==> src/rtl/seq_mem_adapter_pkg.sv <==
// Shared types for the sequential-memory request adapter.
// Latency: n/a (types and helpers only).
// Backpressure: n/a.
//
// Contents: adapter FSM state encoding, the response flag bundle that sits
// beside the data word in each response FIFO entry, and a pointer-width helper.
package seq_mem_adapter_pkg;

    typedef enum logic [1:0] {
        IDLE  = 2'd0,
        ISSUE = 2'd1,
        WAIT  = 2'd2,
        ERR   = 2'd3
    } state_t;

    // Data width is a module parameter, so the full response struct is built
    // in the top level as {data, rsp_flags_t}; the flag layout lives here so
    // every user agrees on bit order.
    typedef struct packed {
        logic write;
        logic err;
    } rsp_flags_t;

    localparam int RSP_FLAGS_W = $bits(rsp_flags_t);

    // A one-entry FIFO still needs a 1-bit pointer to keep the vectors legal.
    function automatic int ptr_w(input int depth);
        return (depth > 1) ? $clog2(depth) : 1;
    endfunction

endpackage

==> src/rtl/seq_mem_rsp_fifo.sv <==
// Synchronous response FIFO, DEPTH entries of DW bits, head shown combinationally.
// Latency: a push is visible at the head the cycle after the pushing edge.
// Backpressure: caller must only push with a free slot; pop is ignored when empty.
//
// Ports:
//   clk, reset     clock, synchronous active-high reset (pointers/count only)
//   i_push         write i_push_dat at the tail this cycle
//   i_pop          drop the head this cycle (no effect when empty)
//   o_count        number of stored entries, 0..DEPTH
//   o_head         entry at the head (undefined when o_empty)
//   o_empty        no entries stored
module seq_mem_rsp_fifo
    import seq_mem_adapter_pkg::*;
#(
    parameter int DEPTH = 2,
    parameter int DW    = 34,
    localparam int CW   = $clog2(DEPTH + 1)
) (
    input  logic          clk,
    input  logic          reset,
    input  logic          i_push,
    input  logic [DW-1:0] i_push_dat,
    input  logic          i_pop,
    output logic [CW-1:0] o_count,
    output logic [DW-1:0] o_head,
    output logic          o_empty
);

    localparam int PW = ptr_w(DEPTH);
    localparam logic [PW-1:0] LP_LAST = PW'(DEPTH - 1);

    logic [DW-1:0] r_mem [DEPTH];
    logic [PW-1:0] r_wr_ptr;
    logic [PW-1:0] r_rd_ptr;
    logic [CW-1:0] r_count;
    logic          w_do_pop;

    // Explicit wrap so non-power-of-two depths would also be safe.
    function automatic logic [PW-1:0] next_ptr(input logic [PW-1:0] p);
        return (p == LP_LAST) ? '0 : p + 1'b1;
    endfunction

    assign w_do_pop = i_pop && (r_count != '0);

    always_ff @(posedge clk) begin
        if (reset) begin
            r_wr_ptr <= '0;
            r_rd_ptr <= '0;
            r_count  <= '0;
        end else begin
            if (i_push) begin
                r_wr_ptr <= next_ptr(r_wr_ptr);
            end
            if (w_do_pop) begin
                r_rd_ptr <= next_ptr(r_rd_ptr);
            end
            // Simultaneous push and pop leave the count unchanged.
            case ({i_push, w_do_pop})
                2'b10:   r_count <= r_count + 1'b1;
                2'b01:   r_count <= r_count - 1'b1;
                default: r_count <= r_count;
            endcase
        end
    end

    // Storage is not reset; consumers gate the head with o_empty.
    always_ff @(posedge clk) begin
        if (i_push) begin
            r_mem[r_wr_ptr] <= i_push_dat;
        end
    end

    assign o_head  = r_mem[r_rd_ptr];
    assign o_count = r_count;
    assign o_empty = (r_count == '0);

endmodule

==> src/rtl/seq_mem_req_adapter_d1.sv <==
// Serializes valid/ready requests onto a single-port sequential memory, one in flight.
// Latency: accept T -> strobe T+1 -> done sampled T+2 -> rsp_valid T+3 (range error: rsp_valid T+2).
// Backpressure: req_ready only in IDLE with a free response slot; rsp_* held until rsp_ready.
//
// Ports:
//   clk, reset                      clock, synchronous active-high reset
//   req_valid/req_ready             request handshake
//   req_write, req_addr, req_wdata  request op, word address, write data
//   rsp_valid/rsp_ready             response handshake (FIFO head)
//   rsp_data, rsp_write, rsp_err    read data (0 for writes/errors), op echo, error
//   mem_addr0, mem_in               memory address / write data (hold last in-range request)
//   mem_read_en, mem_write_en       one-cycle strobes, never together
//   mem_out, mem_read_done, mem_write_done   memory read data and completion flags
module seq_mem_req_adapter_d1
    import seq_mem_adapter_pkg::*;
#(
    parameter int WIDTH     = 32,
    parameter int SIZE      = 8,
    parameter int IDX_SIZE  = 4,
    parameter int RSP_DEPTH = 2
) (
    input  logic                clk,
    input  logic                reset,
    input  logic                req_valid,
    output logic                req_ready,
    input  logic                req_write,
    input  logic [IDX_SIZE-1:0] req_addr,
    input  logic [WIDTH-1:0]    req_wdata,
    output logic                rsp_valid,
    input  logic                rsp_ready,
    output logic [WIDTH-1:0]    rsp_data,
    output logic                rsp_write,
    output logic                rsp_err,
    output logic [IDX_SIZE-1:0] mem_addr0,
    output logic                mem_read_en,
    output logic                mem_write_en,
    output logic [WIDTH-1:0]    mem_in,
    input  logic [WIDTH-1:0]    mem_out,
    input  logic                mem_read_done,
    input  logic                mem_write_done
);

    typedef struct packed {
        logic [WIDTH-1:0] data;
        rsp_flags_t       flags;
    } rsp_t;

    localparam int RSP_W = $bits(rsp_t);
    localparam int CW    = $clog2(RSP_DEPTH + 1);
    localparam logic [CW-1:0]     LP_DEPTH = CW'(RSP_DEPTH);
    // One extra bit so SIZE == 2**IDX_SIZE still compares correctly.
    localparam logic [IDX_SIZE:0] LP_SIZE  = (IDX_SIZE + 1)'(SIZE);

    state_t                r_state;
    state_t                w_next_state;
    logic                  r_write;
    logic [IDX_SIZE-1:0]   r_mem_addr;
    logic [WIDTH-1:0]      r_mem_in;
    logic                  r_mem_read_en;
    logic                  r_mem_write_en;

    logic                  w_req_ready;
    logic                  w_accept;
    logic                  w_in_range;
    logic                  w_done;
    logic                  w_push;
    rsp_t                  w_push_dat;
    logic                  w_pop;
    logic [CW-1:0]         w_count;
    logic [RSP_W-1:0]      w_head;
    rsp_t                  w_head_rsp;
    logic                  w_empty;

    // Ready is a function of state and FIFO occupancy only. Requiring a free
    // slot at accept time means the later push can never overflow.
    assign w_req_ready = (r_state == IDLE) && (w_count < LP_DEPTH);
    assign w_accept    = req_valid && w_req_ready;
    assign w_in_range  = ({1'b0, req_addr} < LP_SIZE);
    assign w_done      = r_write ? mem_write_done : mem_read_done;

    always_ff @(posedge clk) begin
        if (reset) begin
            r_state <= IDLE;
        end else begin
            r_state <= w_next_state;
        end
    end

    always_comb begin
        w_next_state = r_state;
        w_push       = 1'b0;
        w_push_dat   = '0;
        unique case (r_state)
            IDLE: begin
                if (w_accept) begin
                    w_next_state = w_in_range ? ISSUE : ERR;
                end
            end
            ISSUE: begin
                w_next_state = WAIT;
            end
            WAIT: begin
                // A missing done turns into an error response with zero data.
                w_push                 = 1'b1;
                w_push_dat.data        = (!r_write && w_done) ? mem_out : '0;
                w_push_dat.flags.write = r_write;
                w_push_dat.flags.err   = !w_done;
                w_next_state           = IDLE;
            end
            ERR: begin
                w_push                 = 1'b1;
                w_push_dat.flags.write = r_write;
                w_push_dat.flags.err   = 1'b1;
                w_next_state           = IDLE;
            end
            default: begin
                w_next_state = IDLE;
            end
        endcase
    end

    // Request latch. Address and write data only update for in-range requests
    // so the memory pins never carry an out-of-range address.
    always_ff @(posedge clk) begin
        if (reset) begin
            r_write    <= 1'b0;
            r_mem_addr <= '0;
            r_mem_in   <= '0;
        end else if (w_accept) begin
            r_write <= req_write;
            if (w_in_range) begin
                r_mem_addr <= req_addr;
                r_mem_in   <= req_wdata;
            end
        end
    end

    // Strobes are registered off the next state, so they are high exactly
    // while the FSM sits in ISSUE. ISSUE is only entered from an IDLE accept,
    // hence the op comes straight from req_write. Reset clears them, so a
    // request interrupted in ISSUE/WAIT is never re-strobed.
    always_ff @(posedge clk) begin
        if (reset) begin
            r_mem_read_en  <= 1'b0;
            r_mem_write_en <= 1'b0;
        end else begin
            r_mem_read_en  <= (w_next_state == ISSUE) && !req_write;
            r_mem_write_en <= (w_next_state == ISSUE) &&  req_write;
        end
    end

    seq_mem_rsp_fifo #(
        .DEPTH (RSP_DEPTH),
        .DW    (RSP_W)
    ) u_rsp_fifo (
        .clk        (clk),
        .reset      (reset),
        .i_push     (w_push),
        .i_push_dat (w_push_dat),
        .i_pop      (w_pop),
        .o_count    (w_count),
        .o_head     (w_head),
        .o_empty    (w_empty)
    );

    assign w_pop      = rsp_valid && rsp_ready;
    assign w_head_rsp = w_head;

    assign req_ready    = w_req_ready;
    assign rsp_valid    = !w_empty;
    // Head storage is unreset; force zeros while nothing is presented.
    assign rsp_data     = w_empty ? '0   : w_head_rsp.data;
    assign rsp_write    = w_empty ? 1'b0 : w_head_rsp.flags.write;
    assign rsp_err      = w_empty ? 1'b0 : w_head_rsp.flags.err;
    assign mem_addr0    = r_mem_addr;
    assign mem_in       = r_mem_in;
    assign mem_read_en  = r_mem_read_en;
    assign mem_write_en = r_mem_write_en;

endmodule
==> config.mk <==
export PLATFORM = asap7
export DESIGN_NAME = seq_mem_req_adapter_d1
export DESIGN_NICKNAME = d
export VERILOG_FILES = /design/src/rtl/seq_mem_adapter_pkg.sv /design/src/rtl/seq_mem_rsp_fifo.sv /design/src/rtl/seq_mem_req_adapter_d1.sv
export SDC_FILE = /design/constraint.sdc
export NUM_CORES = 1
export LEC_CHECK = 0
export ABC_AREA = 0
export BUFFER_PORTS_ARGS = -buffer_cell BUFx2_ASAP7_75t_R
export CAP_MARGIN = 15
export CORE_MARGIN = 0.5
export CORE_UTILIZATION = 45
export CORNER = BC
export CTS_BUF_LIST = BUFx16f_ASAP7_75t_R
export DETAILED_ROUTE_END_ITERATION = 10
export PLACE_DENSITY = 0.7
export SYNTH_ARGS = -nofsm -noshare
export SYNTH_HDL_FRONTEND = slang
export SYNTH_SLANG_ARGS = --single-unit
==> constraint.sdc <==
# times in ps, capacitances in fF
create_clock -name clk -period 210 [get_ports clk]
set_input_delay 31.5 -clock clk [delete_from_list [all_inputs] [get_ports clk]]
set_output_delay 31.5 -clock clk [all_outputs]
set_load 10 [all_outputs]
==> results of run 1 <==
==> registers in the layout, indices dropped and copies added, names as in the netlist, 2 cells and up, named ones only <==
signal	flops
u_rsp_fifo.r_mem	68
mem_in	32
mem_addr0	4
u_rsp_fifo.o_count	2
r_state	2
==> worst min-delay path by stage <==
stage                                     startpoint                           endpoint  depth (start not counted)
global placement    u_rsp_fifo.r_mem[0][1]$_DFFE_PP_   u_rsp_fifo.r_mem[0][1]$_DFFE_PP_                          1
CTS                                      mem_out[19]  u_rsp_fifo.r_mem[0][21]$_DFFE_PP_                          2
detailed placement  u_rsp_fifo.r_mem[0][1]$_DFFE_PP_   u_rsp_fifo.r_mem[0][1]$_DFFE_PP_                          1
floorplan                                      reset   u_rsp_fifo.r_wr_ptr$_SDFFE_PP0P_                          1
finish                                   mem_out[19]  u_rsp_fifo.r_mem[1][21]$_DFFE_PP_                          2
global route                             mem_out[19]  u_rsp_fifo.r_mem[0][21]$_DFFE_PP_                          2
==> metrics by stage <==
stage / setup TNS (ps) / worst slack (ps) / area, um^2 / power (mW)
final: -4.632 / -1.564 / 89.48 / 2.727
after global routing: -174.2 / -7.671 / 89.48 / 2.794
after CTS: 0 / 1.016 / 86.07 / 2.716
after detailed placement: 0 / 28.64 / 78.92 / 1.577
after global placement: 0 / 29.28 / 78.92 / 1.570
after floorplan: 0 / 23.46 / 67.91 / 1.493
==> synthesized netlist by cell type <==
master / count
OA21x2: 3
BUFx4f: 2
OA31x2: 2
OR2x2: 2
BUFx3: 3
OR3x1: 1
AND3x1: 6
AO32x1: 65
OAI21x1: 2
AND2x2: 3
AND4x1: 1
AND4x2: 2
INVx1: 112
DFFHQNx1: 114
AO21x1: 37
BUFx2: 40
AND2x4: 1
OA211x2: 71
AOI21x1: 4
NAND2x1: 43
BUFx6f: 3
NOR2x1: 1
==> power groups by stage <==
stage               registers, mW  logic [mW]  clock network, mW
global route                 1.09       0.525               1.18
global placement             1.10       0.471                  0
detailed placement           1.10       0.477                  0
CTS                          1.08       0.484               1.15
finish                       1.08       0.503               1.14
floorplan                    1.09       0.399                  0
==> per-layer routing <==
layer	global-route usage, %	vias up
M1	-	2096
M2	20.81	2732
M3	17.75	427
M4	5.296	79
M5	3.558	0
M6	0	0
M7	0	-
==> what timing repair did <==
action | in CTS | in global routing
setup buffers | 0 | 5
resized for setup | 43 | 78
hold buffers | 2 | 0
pin swaps | 0 | 12
hold endpoints to repair | 2 | 0
setup endpoints to repair | 34 | 34
gates cloned | 0 | 5
==> cell type report <==
cell class	count	area, um^2	share of cell area (%)
timing repair buffer	175	16.50	18.45
sequential	114	33.26	37.17
multi-input combinational	244	25.98	29.04
clock inverter	14	0.7582	0.8473
tap	90	2.624	2.933
inverter	112	4.899	5.475
clock buffer	17	5.453	6.094
==> cell families (layout without fill, tap and decap cells) <==
group                  Yosys count  count (layout)  share of synthesized area [%]
AOI/OAI and AO/OA              184             184                          30.25
buffers and inverters          160             318                          12.88
DFF                            114             114                          48.95
and+or+nand+nor                 60              60                          7.922
==> critical path, cell delays in order, from the launching register on <==
cell      delay, ps
DFFHQNx2         48
BUFx6f           17
BUFx12f          15
NAND2x1           7
OA211x2          29
BUFx6f           17
==> flow_summary.ini, run 1 <==
[route]
wl_m4_um = 197
firstDrtPassIters = 4
ant_nets = 0
viasPerCell = 6.963
vias = 5334
routed_wl_mm = 1.406
m3WireLength_um = 654
wl_per_cell_um = 1.836
initialDrtViolationCount = 165
highest_layer = M5
wl_m2_um = 502
drc = 0

[synthesis]
syn_avg_cell_area_um2 = 0.1311
synth-seq-cells = 114
yosysWarnings = 1
syn_area_um2 = 67.91
synth_area_leaders = DFFHQNx1 (49%), OA211x2 (12%), AO32x1 (11%)
synth_top_area_share_pct = 48.95
synth_fp_nets = 593
synth.largest_area_cell = DFFHQNx1
ys_seq_area_share_pct = 48.95
post_synth_num_cell_types = 22
synthCells = 518

[cts]
cts_inserted_buffers = 17
clk_latency_ps = 47
clk_path_buf_depth = 2
clock_sinks = 114
htree_levels = 4
clk_pin_slew_ps = 8
root_buffer = BUFx16f
cts_tree = built

[setup_path]
cp-start-kind = flip-flop
path_max_fanout = 10
reg2reg_slack_ps = 16
crit_end = rsp_data[23]
r2r_start = r_state[1]$_SDFF_PP0_
reg2regPathDepth = 4
crit_type = flip-flop to output port
crit_required_ps = 179
reg2reg_to = u_rsp_fifo.r_mem[1][19]$_DFFE_PP_
cp.arrival_ps = 180
critPathCaptureType = output port

[pwr]
p_int_mw = 2.008
power_density_nw_per_um2 = 30470
leakagePower_nw = 61.43
combinationalPowerShare_pct = 18.5
ir_drop_uv = 8111
switching_power_mw = 0.7188
netSwitchingFraction_pct = 26.36
pwr-share-clk_pct = 41.8
seqPwrFrac_pct = 39.7

[final_layout]
area_growth_pct = 31.75
nets = 739
n_antenna_cell = 0
final_common_cell = INVx1
final_cell_mix = INVx1 (117), BUFx2 (116), DFFHQNx1 (113), OA211x2 (71), AO32x1 (65)
finalCoreUtilization_pct = 60.34
nFillCells = 728
fin_cells = 766
drive_gt1_share_pct = 42.46

[global_routing]
overflow = 0
grt_max_degree = 65
first_global_vias = 4982
grt_pass1_wl_mm = 2.180
grt_use_total_pct = 9.603

[placement]
port_buffers = 148
hpwl_um = 883.5
gp_congestion = 0.5531
dp.cells = 723

[die]
initial_core_util_pct = 45.80
pin_count = 149
die_w_um = 13.28
die-area_um2 = 176.5
num_rows = 45
die_y_um = 13.28
core_area_um2 = 148.3

[min_path]
hold_class = primary input to flip-flop

[sta]
rsz0062_at_grt = yes
finalSetupViolations = 10
slew_headroom_pct = 64.87
fin_ws_ps = -1.564
fin_crit_ps = 211.6
hold_viol = 0
fmax_mhz = 4727
worstMarginPinSlew_ps = 112.4
period_share_pct = 100.7
maxSlewViolCount = 0
hold_ws_ps = 2.656
finalClockSkew_ps = 6.131

[job]
max-cap-violations = 0

[outcome]
violations = setup timing
status = finished with violations
No activity file was read; power rests on OpenSTA's default activity.
==> run 2: changes to the inputs <==
--- a/config.mk
+++ b/config.mk
@@ -13,7 +13,9 @@
 export CORNER = BC
 export CTS_BUF_LIST = BUFx16f_ASAP7_75t_R
 export DETAILED_ROUTE_END_ITERATION = 10
-export PLACE_DENSITY = 0.7
+export PLACE_DENSITY = 0.69
 export SYNTH_ARGS = -nofsm -noshare
 export SYNTH_HDL_FRONTEND = slang
+export SYNTH_HIERARCHICAL = 1
+export SYNTH_MINIMUM_KEEP_SIZE = 0
 export SYNTH_SLANG_ARGS = --single-unit
==> run 2 against run 1 <==
Final cell count is 15% higher. Via count shrank 1.9%. Sequential share of layout area shrank 3.7 points. Clock-buffer cell count stayed put. Flip-flop and latch count unchanged. Non-clock buffer count is the same. Die area rose by 13%. Clock power about the same. Highest routed layer unchanged. The flow still finishes with violations (setup timing). Combinational power is 24% lower. Power shrank 9.3%.
==> flow_summary.ini, run 2 <==
[outcome]
status = finished with violations
violations = setup timing

[global_routing]
grt_use_total_pct = 8.843
first_global_vias = 5363
overflow = 0
grt_pass1_wl_mm = 2.276
grt_max_degree = 41

[cts]
root_buffer = BUFx16f
clk_latency_ps = 45
clk_path_buf_depth = 2
cts_tree = built
cts_inserted_buffers = 17
htree_levels = 4
clk_pin_slew_ps = 9
clock_sinks = 114

[route]
ant_nets = 0
routed_wl_mm = 1.398
firstDrtPassIters = 4
wl_per_cell_um = 1.587
vias = 5230
drc = 0
initialDrtViolationCount = 90
viasPerCell = 5.936

[final_layout]
final_cell_mix = BUFx2 (117), DFFHQNx1 (112), INVx1 (88), NOR2x1 (72), AND2x2 (70)
nFillCells = 866
final_common_cell = BUFx2
largest_register_ffs = 68
finalCoreUtilization_pct = 58.73
n_antenna_cell = 0
regMostFlops = u_rsp_fifo/r_mem
drive_gt1_share_pct = 51.08
ff_latch_area_um2 = 33.27
area_growth_pct = 28.50
nets = 848
multi_input_area_um2 = 36.14
final_area_um2 = 99.46

[pwr]
leakagePower_nw = 73.80
ir_drop_uv = 8703
power_density_nw_per_um2 = 24860

[sta]
hold_viol = 0
slew_headroom_pct = 82.08
fin_crit_ps = 222.8
finalSetupViolations = 35
fmax_mhz = 4489
maxSlewViolCount = 0
finalClockSkew_ps = 3.998
fin_setup_tns_ps = -260.6
worstMarginPinSlew_ps = 57.34
period_share_pct = 106.1
hold_ws_ps = 5.846
rsz0062_at_grt = yes
fin_ws_ps = -12.77

[synthesis]
synth_area_leaders = DFFHQNx1 (43%), AND2x2 (8.3%), NAND2x1 (8.3%)
synth_top_area_share_pct = 42.95
post_synth_num_cell_types = 29
synth_fp_nets = 694
yosys-top-cells-count = DFFHQNx1 (114), INVx1 (84), AND2x2 (73), NAND2x1 (73), NOR2x1 (72)
ys_seq_area_share_pct = 42.95
syn_area_um2 = 77.41
ys.flop_type = DFFHQNx1
synthCells = 619
yosysWarnings = 33
synth-seq-cells = 114
synth.most_common_cell = DFFHQNx1
synth.largest_area_cell = DFFHQNx1
synthArstFlopShare_pct = 0
syn_avg_cell_area_um2 = 0.1250

[placement]
port_buffers = 148
gp_congestion = 0.5625
dpl_cell_area_um2 = 88.46
hpwl_um = 952.1

[setup_path]
cp.arrival_ps = 191
crit_required_ps = 179
critPathCaptureType = output port
reg2regPathDepth = 6
cp-start-kind = flip-flop
crit_type = flip-flop to output port
path_max_fanout = 35

[min_path]
hold_depth = 2
hold_class = primary input to flip-flop

[die]
pin_count = 149
die_w_um = 14.12
die-area_um2 = 199.2
initial_core_util_pct = 45.70
core_area_um2 = 169.4
die_y_um = 14.12
num_rows = 48

[job]
max-cap-violations = 0
==> run 2: cell types whose count changed in the layout (fill, tap and decap cells not counted), sizes merged, moves of 4 or more <==
| cell | before | now |
|---|---|---|
| NOR2 | 1 | 73 |
| OA21 | 3 | 40 |
| AOI21 | 4 | 0 |
| AND3 | 6 | 1 |
| OA211 | 71 | 35 |
| AO32 | 65 | 1 |
| AO21 | 37 | 68 |
| AND2 | 4 | 74 |
| NAND2 | 43 | 74 |
| INV | 126 | 102 |
==> run 2: metal layers <==
metal,vias to the layer above,track usage [%],routed length (um)
M6,0,0,0
M4,82,4.840,134
M3,242,17.27,661
M2,2666,18.64,561
M7,-,0,0
M5,0,2.636,40
M1,2240,-,-
==> run 2: layout make-up <==
type,count,area share (%)
multi-input cells,377,36.34
flip-flops and latches,114,33.45
repair buffers,175,17.19
clock buffers,17,5.482
inverters,88,3.943
well taps,96,2.814
clock inverters,14,0.7769
==> run 2: report_power, final <==
part	total, mW	switching (mW)	internal (mW)
clock	1.14	0.389	0.755
sequential	0.945	0.0395	0.906
combinational	0.384	0.210	0.174
total	2.47	0.638	1.83
==> run 2: worst max-delay path: stages, from the launching register on <==
cell and delay (ps):
DFFHQNx2 41, AND2x2 15, INVx1 8, BUFx10 20, AND2x2 28, BUFx6f 16
==> run 2: cells by family after synthesis <==
| logic type | after synthesis | synth area share, % |
|---|---|---|
| compound gates | 145 | 19.06 |
| buf+inv | 128 | 11.13 |
| simple gates | 230 | 26.45 |
| xor+xnor | 2 | 0.4144 |
| flops | 114 | 42.95 |
==> run 2: final timing paths <==
check	from	endpoint	slack, ps
worst min-delay path	req_wdata[2]	mem_in[2]$_SDFFE_PP0P_	6
worst max-delay path	u_rsp_fifo/o_count[1]$_SDFFE_PP0P_	rsp_data[2]	-13
worst max register to register	u_rsp_fifo/o_count[1]$_SDFFE_PP0P_	mem_in[29]$_SDFFE_PP0P_	20
worst min register to register	mem_addr0[3]$_SDFFE_PP0P_	mem_addr0[3]$_SDFFE_PP0P_	42
==> run 2: per-stage QoR <==
step | power, mW | setup slack [ps] | cells
4_1_cts | 2.483 | -10.60 | 875
3_3_place_gp | 1.328 | 27.51 | 840
3_5_place_dp | 1.332 | 24.03 | 840
5_1_grt | 2.533 | -17.48 | 881
2_1_floorplan | 1.266 | 2.503 | 619
6_report | 2.473 | -12.77 | 881
==> run 2: timing repair <==
action	in CTS	in global routing
setup buffers	2	2
endpoints found under the setup margin	35	34
gates resized for setup	88	41
hold endpoints to repair	2	0
pin swaps	0	4
cloned	0	4
hold buffers	2	0
==> run 3: changes to the inputs <==
--- a/config.mk
+++ b/config.mk
@@ -14,6 +14,7 @@
 export CTS_BUF_LIST = BUFx16f_ASAP7_75t_R
 export DETAILED_ROUTE_END_ITERATION = 10
 export PLACE_DENSITY = 0.69
+export REMOVE_ABC_BUFFERS = 1
 export SYNTH_ARGS = -nofsm -noshare
 export SYNTH_HDL_FRONTEND = slang
 export SYNTH_HIERARCHICAL = 1
==> run 3 against run 2 <==
The run still ends with setup timing unresolved. Hold slack better by 0.91 ps. Sequential share of layout area rose by 0.73 points. Via count grew 0.94%. Die area unchanged. Global-route usage barely moved. Wire length is 0.36% lower. Largest cell class unchanged. Largest power group unchanged.
==> flow_summary.ini, run 3 (synthesized netlist as in run 2, its figures left out) <==
[sta]
fin_ws_ps = -15.09
worstMarginPinSlew_ps = 101.5
hold_viol = 0
slew_headroom_pct = 68.28
finalClockSkew_ps = 5.234
fin_crit_ps = 225.1
finalSetupViolations = 34
rsz0062_at_grt = yes
fmax_mhz = 4443
maxSlewViolCount = 0
hold_ws_ps = 6.751
period_share_pct = 107.2

[global_routing]
first_global_vias = 5246
overflow = 0
grt_max_degree = 49
grt_pass1_wl_mm = 2.261
grt_use_total_pct = 8.870

[die]
core_area_um2 = 169.4
die_w_um = 14.12
initial_core_util_pct = 45.70
pin_count = 149
die-area_um2 = 199.2
die_y_um = 14.12
num_rows = 48

[placement]
hpwl_um = 973
port_buffers = 148
dp_slack_ps = 19.88
dp.cells = 842
gp_congestion = 0.5579

[cts]
clk_path_buf_depth = 2
cts_inserted_buffers = 17
clk_pin_slew_ps = 9
htree_levels = 4
cts_tree = built
clock_sinks = 114
root_buffer = BUFx16f
clk_latency_ps = 46

[route]
drc = 0
viasPerCell = 6.006
vias = 5279
ant_nets = 0
initialDrtViolationCount = 96
wl_per_cell_um = 1.585
wl_m2_um = 571
wl_m4_um = 162
m3WireLength_um = 610
routed_wl_mm = 1.393
firstDrtPassIters = 4

[final_layout]
final_common_cell = BUFx2
largest_register_ffs = 68
regMostFlops = u_rsp_fifo/r_mem
ff_latch_area_um2 = 33.27
n_antenna_cell = 0
nFillCells = 915
drive_gt1_share_pct = 50.45
final_cell_mix = BUFx2 (115), DFFHQNx1 (112), INVx1 (85), AND2x2 (73), NAND2x1 (73)
area_growth_pct = 25.75
fin_cells = 879
finalCoreUtilization_pct = 57.47
nets = 845
multi_input_area_um2 = 35.56

[setup_path]
crit_family = flip-flops
crit_type = flip-flop to output port
critPathCaptureType = output port
cp_cell_sequence = BUFx10, NAND2x1, OA21x2, AND2x2, BUFx3
cp_num_buf_inv = 2
cpPeakStageDelay_ps = 51
cp-start-kind = flip-flop
crit_path_top_delay_cell = DFFHQNx2
cp.arrival_ps = 194
crit_required_ps = 179
path_max_fanout = 25

[pwr]
power_density_nw_per_um2 = 26100
leakagePower_nw = 69.75
ir_drop_uv = 7804

[job]
max-cap-violations = 0

[outcome]
status = finished with violations
violations = setup timing

[min_path]
hold_class = primary input to flip-flop
-- run 3: cell types whose count changed in the layout (fill, tap and decap cells not counted), moves of 2 or more --
cell	previous run	this run
BUFx6f	45	18
INVx2	12	10
BUFx3	6	26
BUFx12f	4	1
INVx1	88	85
INVx3	2	7
NAND2x2	8	1
AND2x2	70	73
NAND2x1	66	73
AND2x4	4	1
BUFx4f	2	10
BUFx2	117	115
-- run 3: metrics by stage --
stage	cell area, um^2	power [mW]	setup TNS (ps)
2_1_floorplan	72.71	1.251	-6917
3_3_place_gp	88.34	1.329	0
3_5_place_dp	88.34	1.332	0
4_1_cts	96.08	2.552	-240.5
5_1_grt	97.34	2.598	-419.3
6_report	97.34	2.541	-249.0
-- run 3: area by class of cell --
cell class                 instances  area share, %
sequential                       114          34.18
inverter                          88          4.044
clock inverter                    14         0.8987
clock buffer                      18          5.932
multi-input combinational        377          36.53
tap                               96          2.876
timing repair buffer             172          15.53
-- run 3: final timing paths --
kind | slack (ps) | from | endpoint | depth (start not counted)
hold / removal | 7 | req_addr[1] | mem_addr0[1]$_SDFFE_PP0P_ | 2
hold reg to reg | 41 | mem_addr0[3]$_SDFFE_PP0P_ | mem_addr0[3]$_SDFFE_PP0P_ | 2
setup / recovery | -15 | flip-flop | rsp_data[14] | 5
setup reg to reg | 15 | r_state[1]$_SDFF_PP0_ | u_rsp_fifo/r_mem[1][23]$_DFFE_PP_ | 7
-- run 3: repair_timing --
item	4_1_cts	5_1_grt
setup endpoints to repair	35	34
setup buffers	2	0
gates cloned	2	0
hold endpoints to repair	1	0
hold buffers	1	0
resized for setup	36	45
-- run 3: routing by layer --
layer / GRT usage, % / share of wire [%] / up-vias
M7: 0 / 0 / -
M6: 0 / 0 / 0
M5: 3.205 / 3.4 / 0
M4: 5.407 / 12 / 77
M3: 16.14 / 44 / 285
M2: 19.11 / 41 / 2682
M1: - / - / 2235
-- run 3: power breakdown --
group          leakage (nW)  total, mW  internal [mW]  switching (mW)
sequential             18.8      0.943          0.905          0.0380
clock                  6.39       1.22          0.802           0.414
combinational          44.6      0.382          0.171           0.210
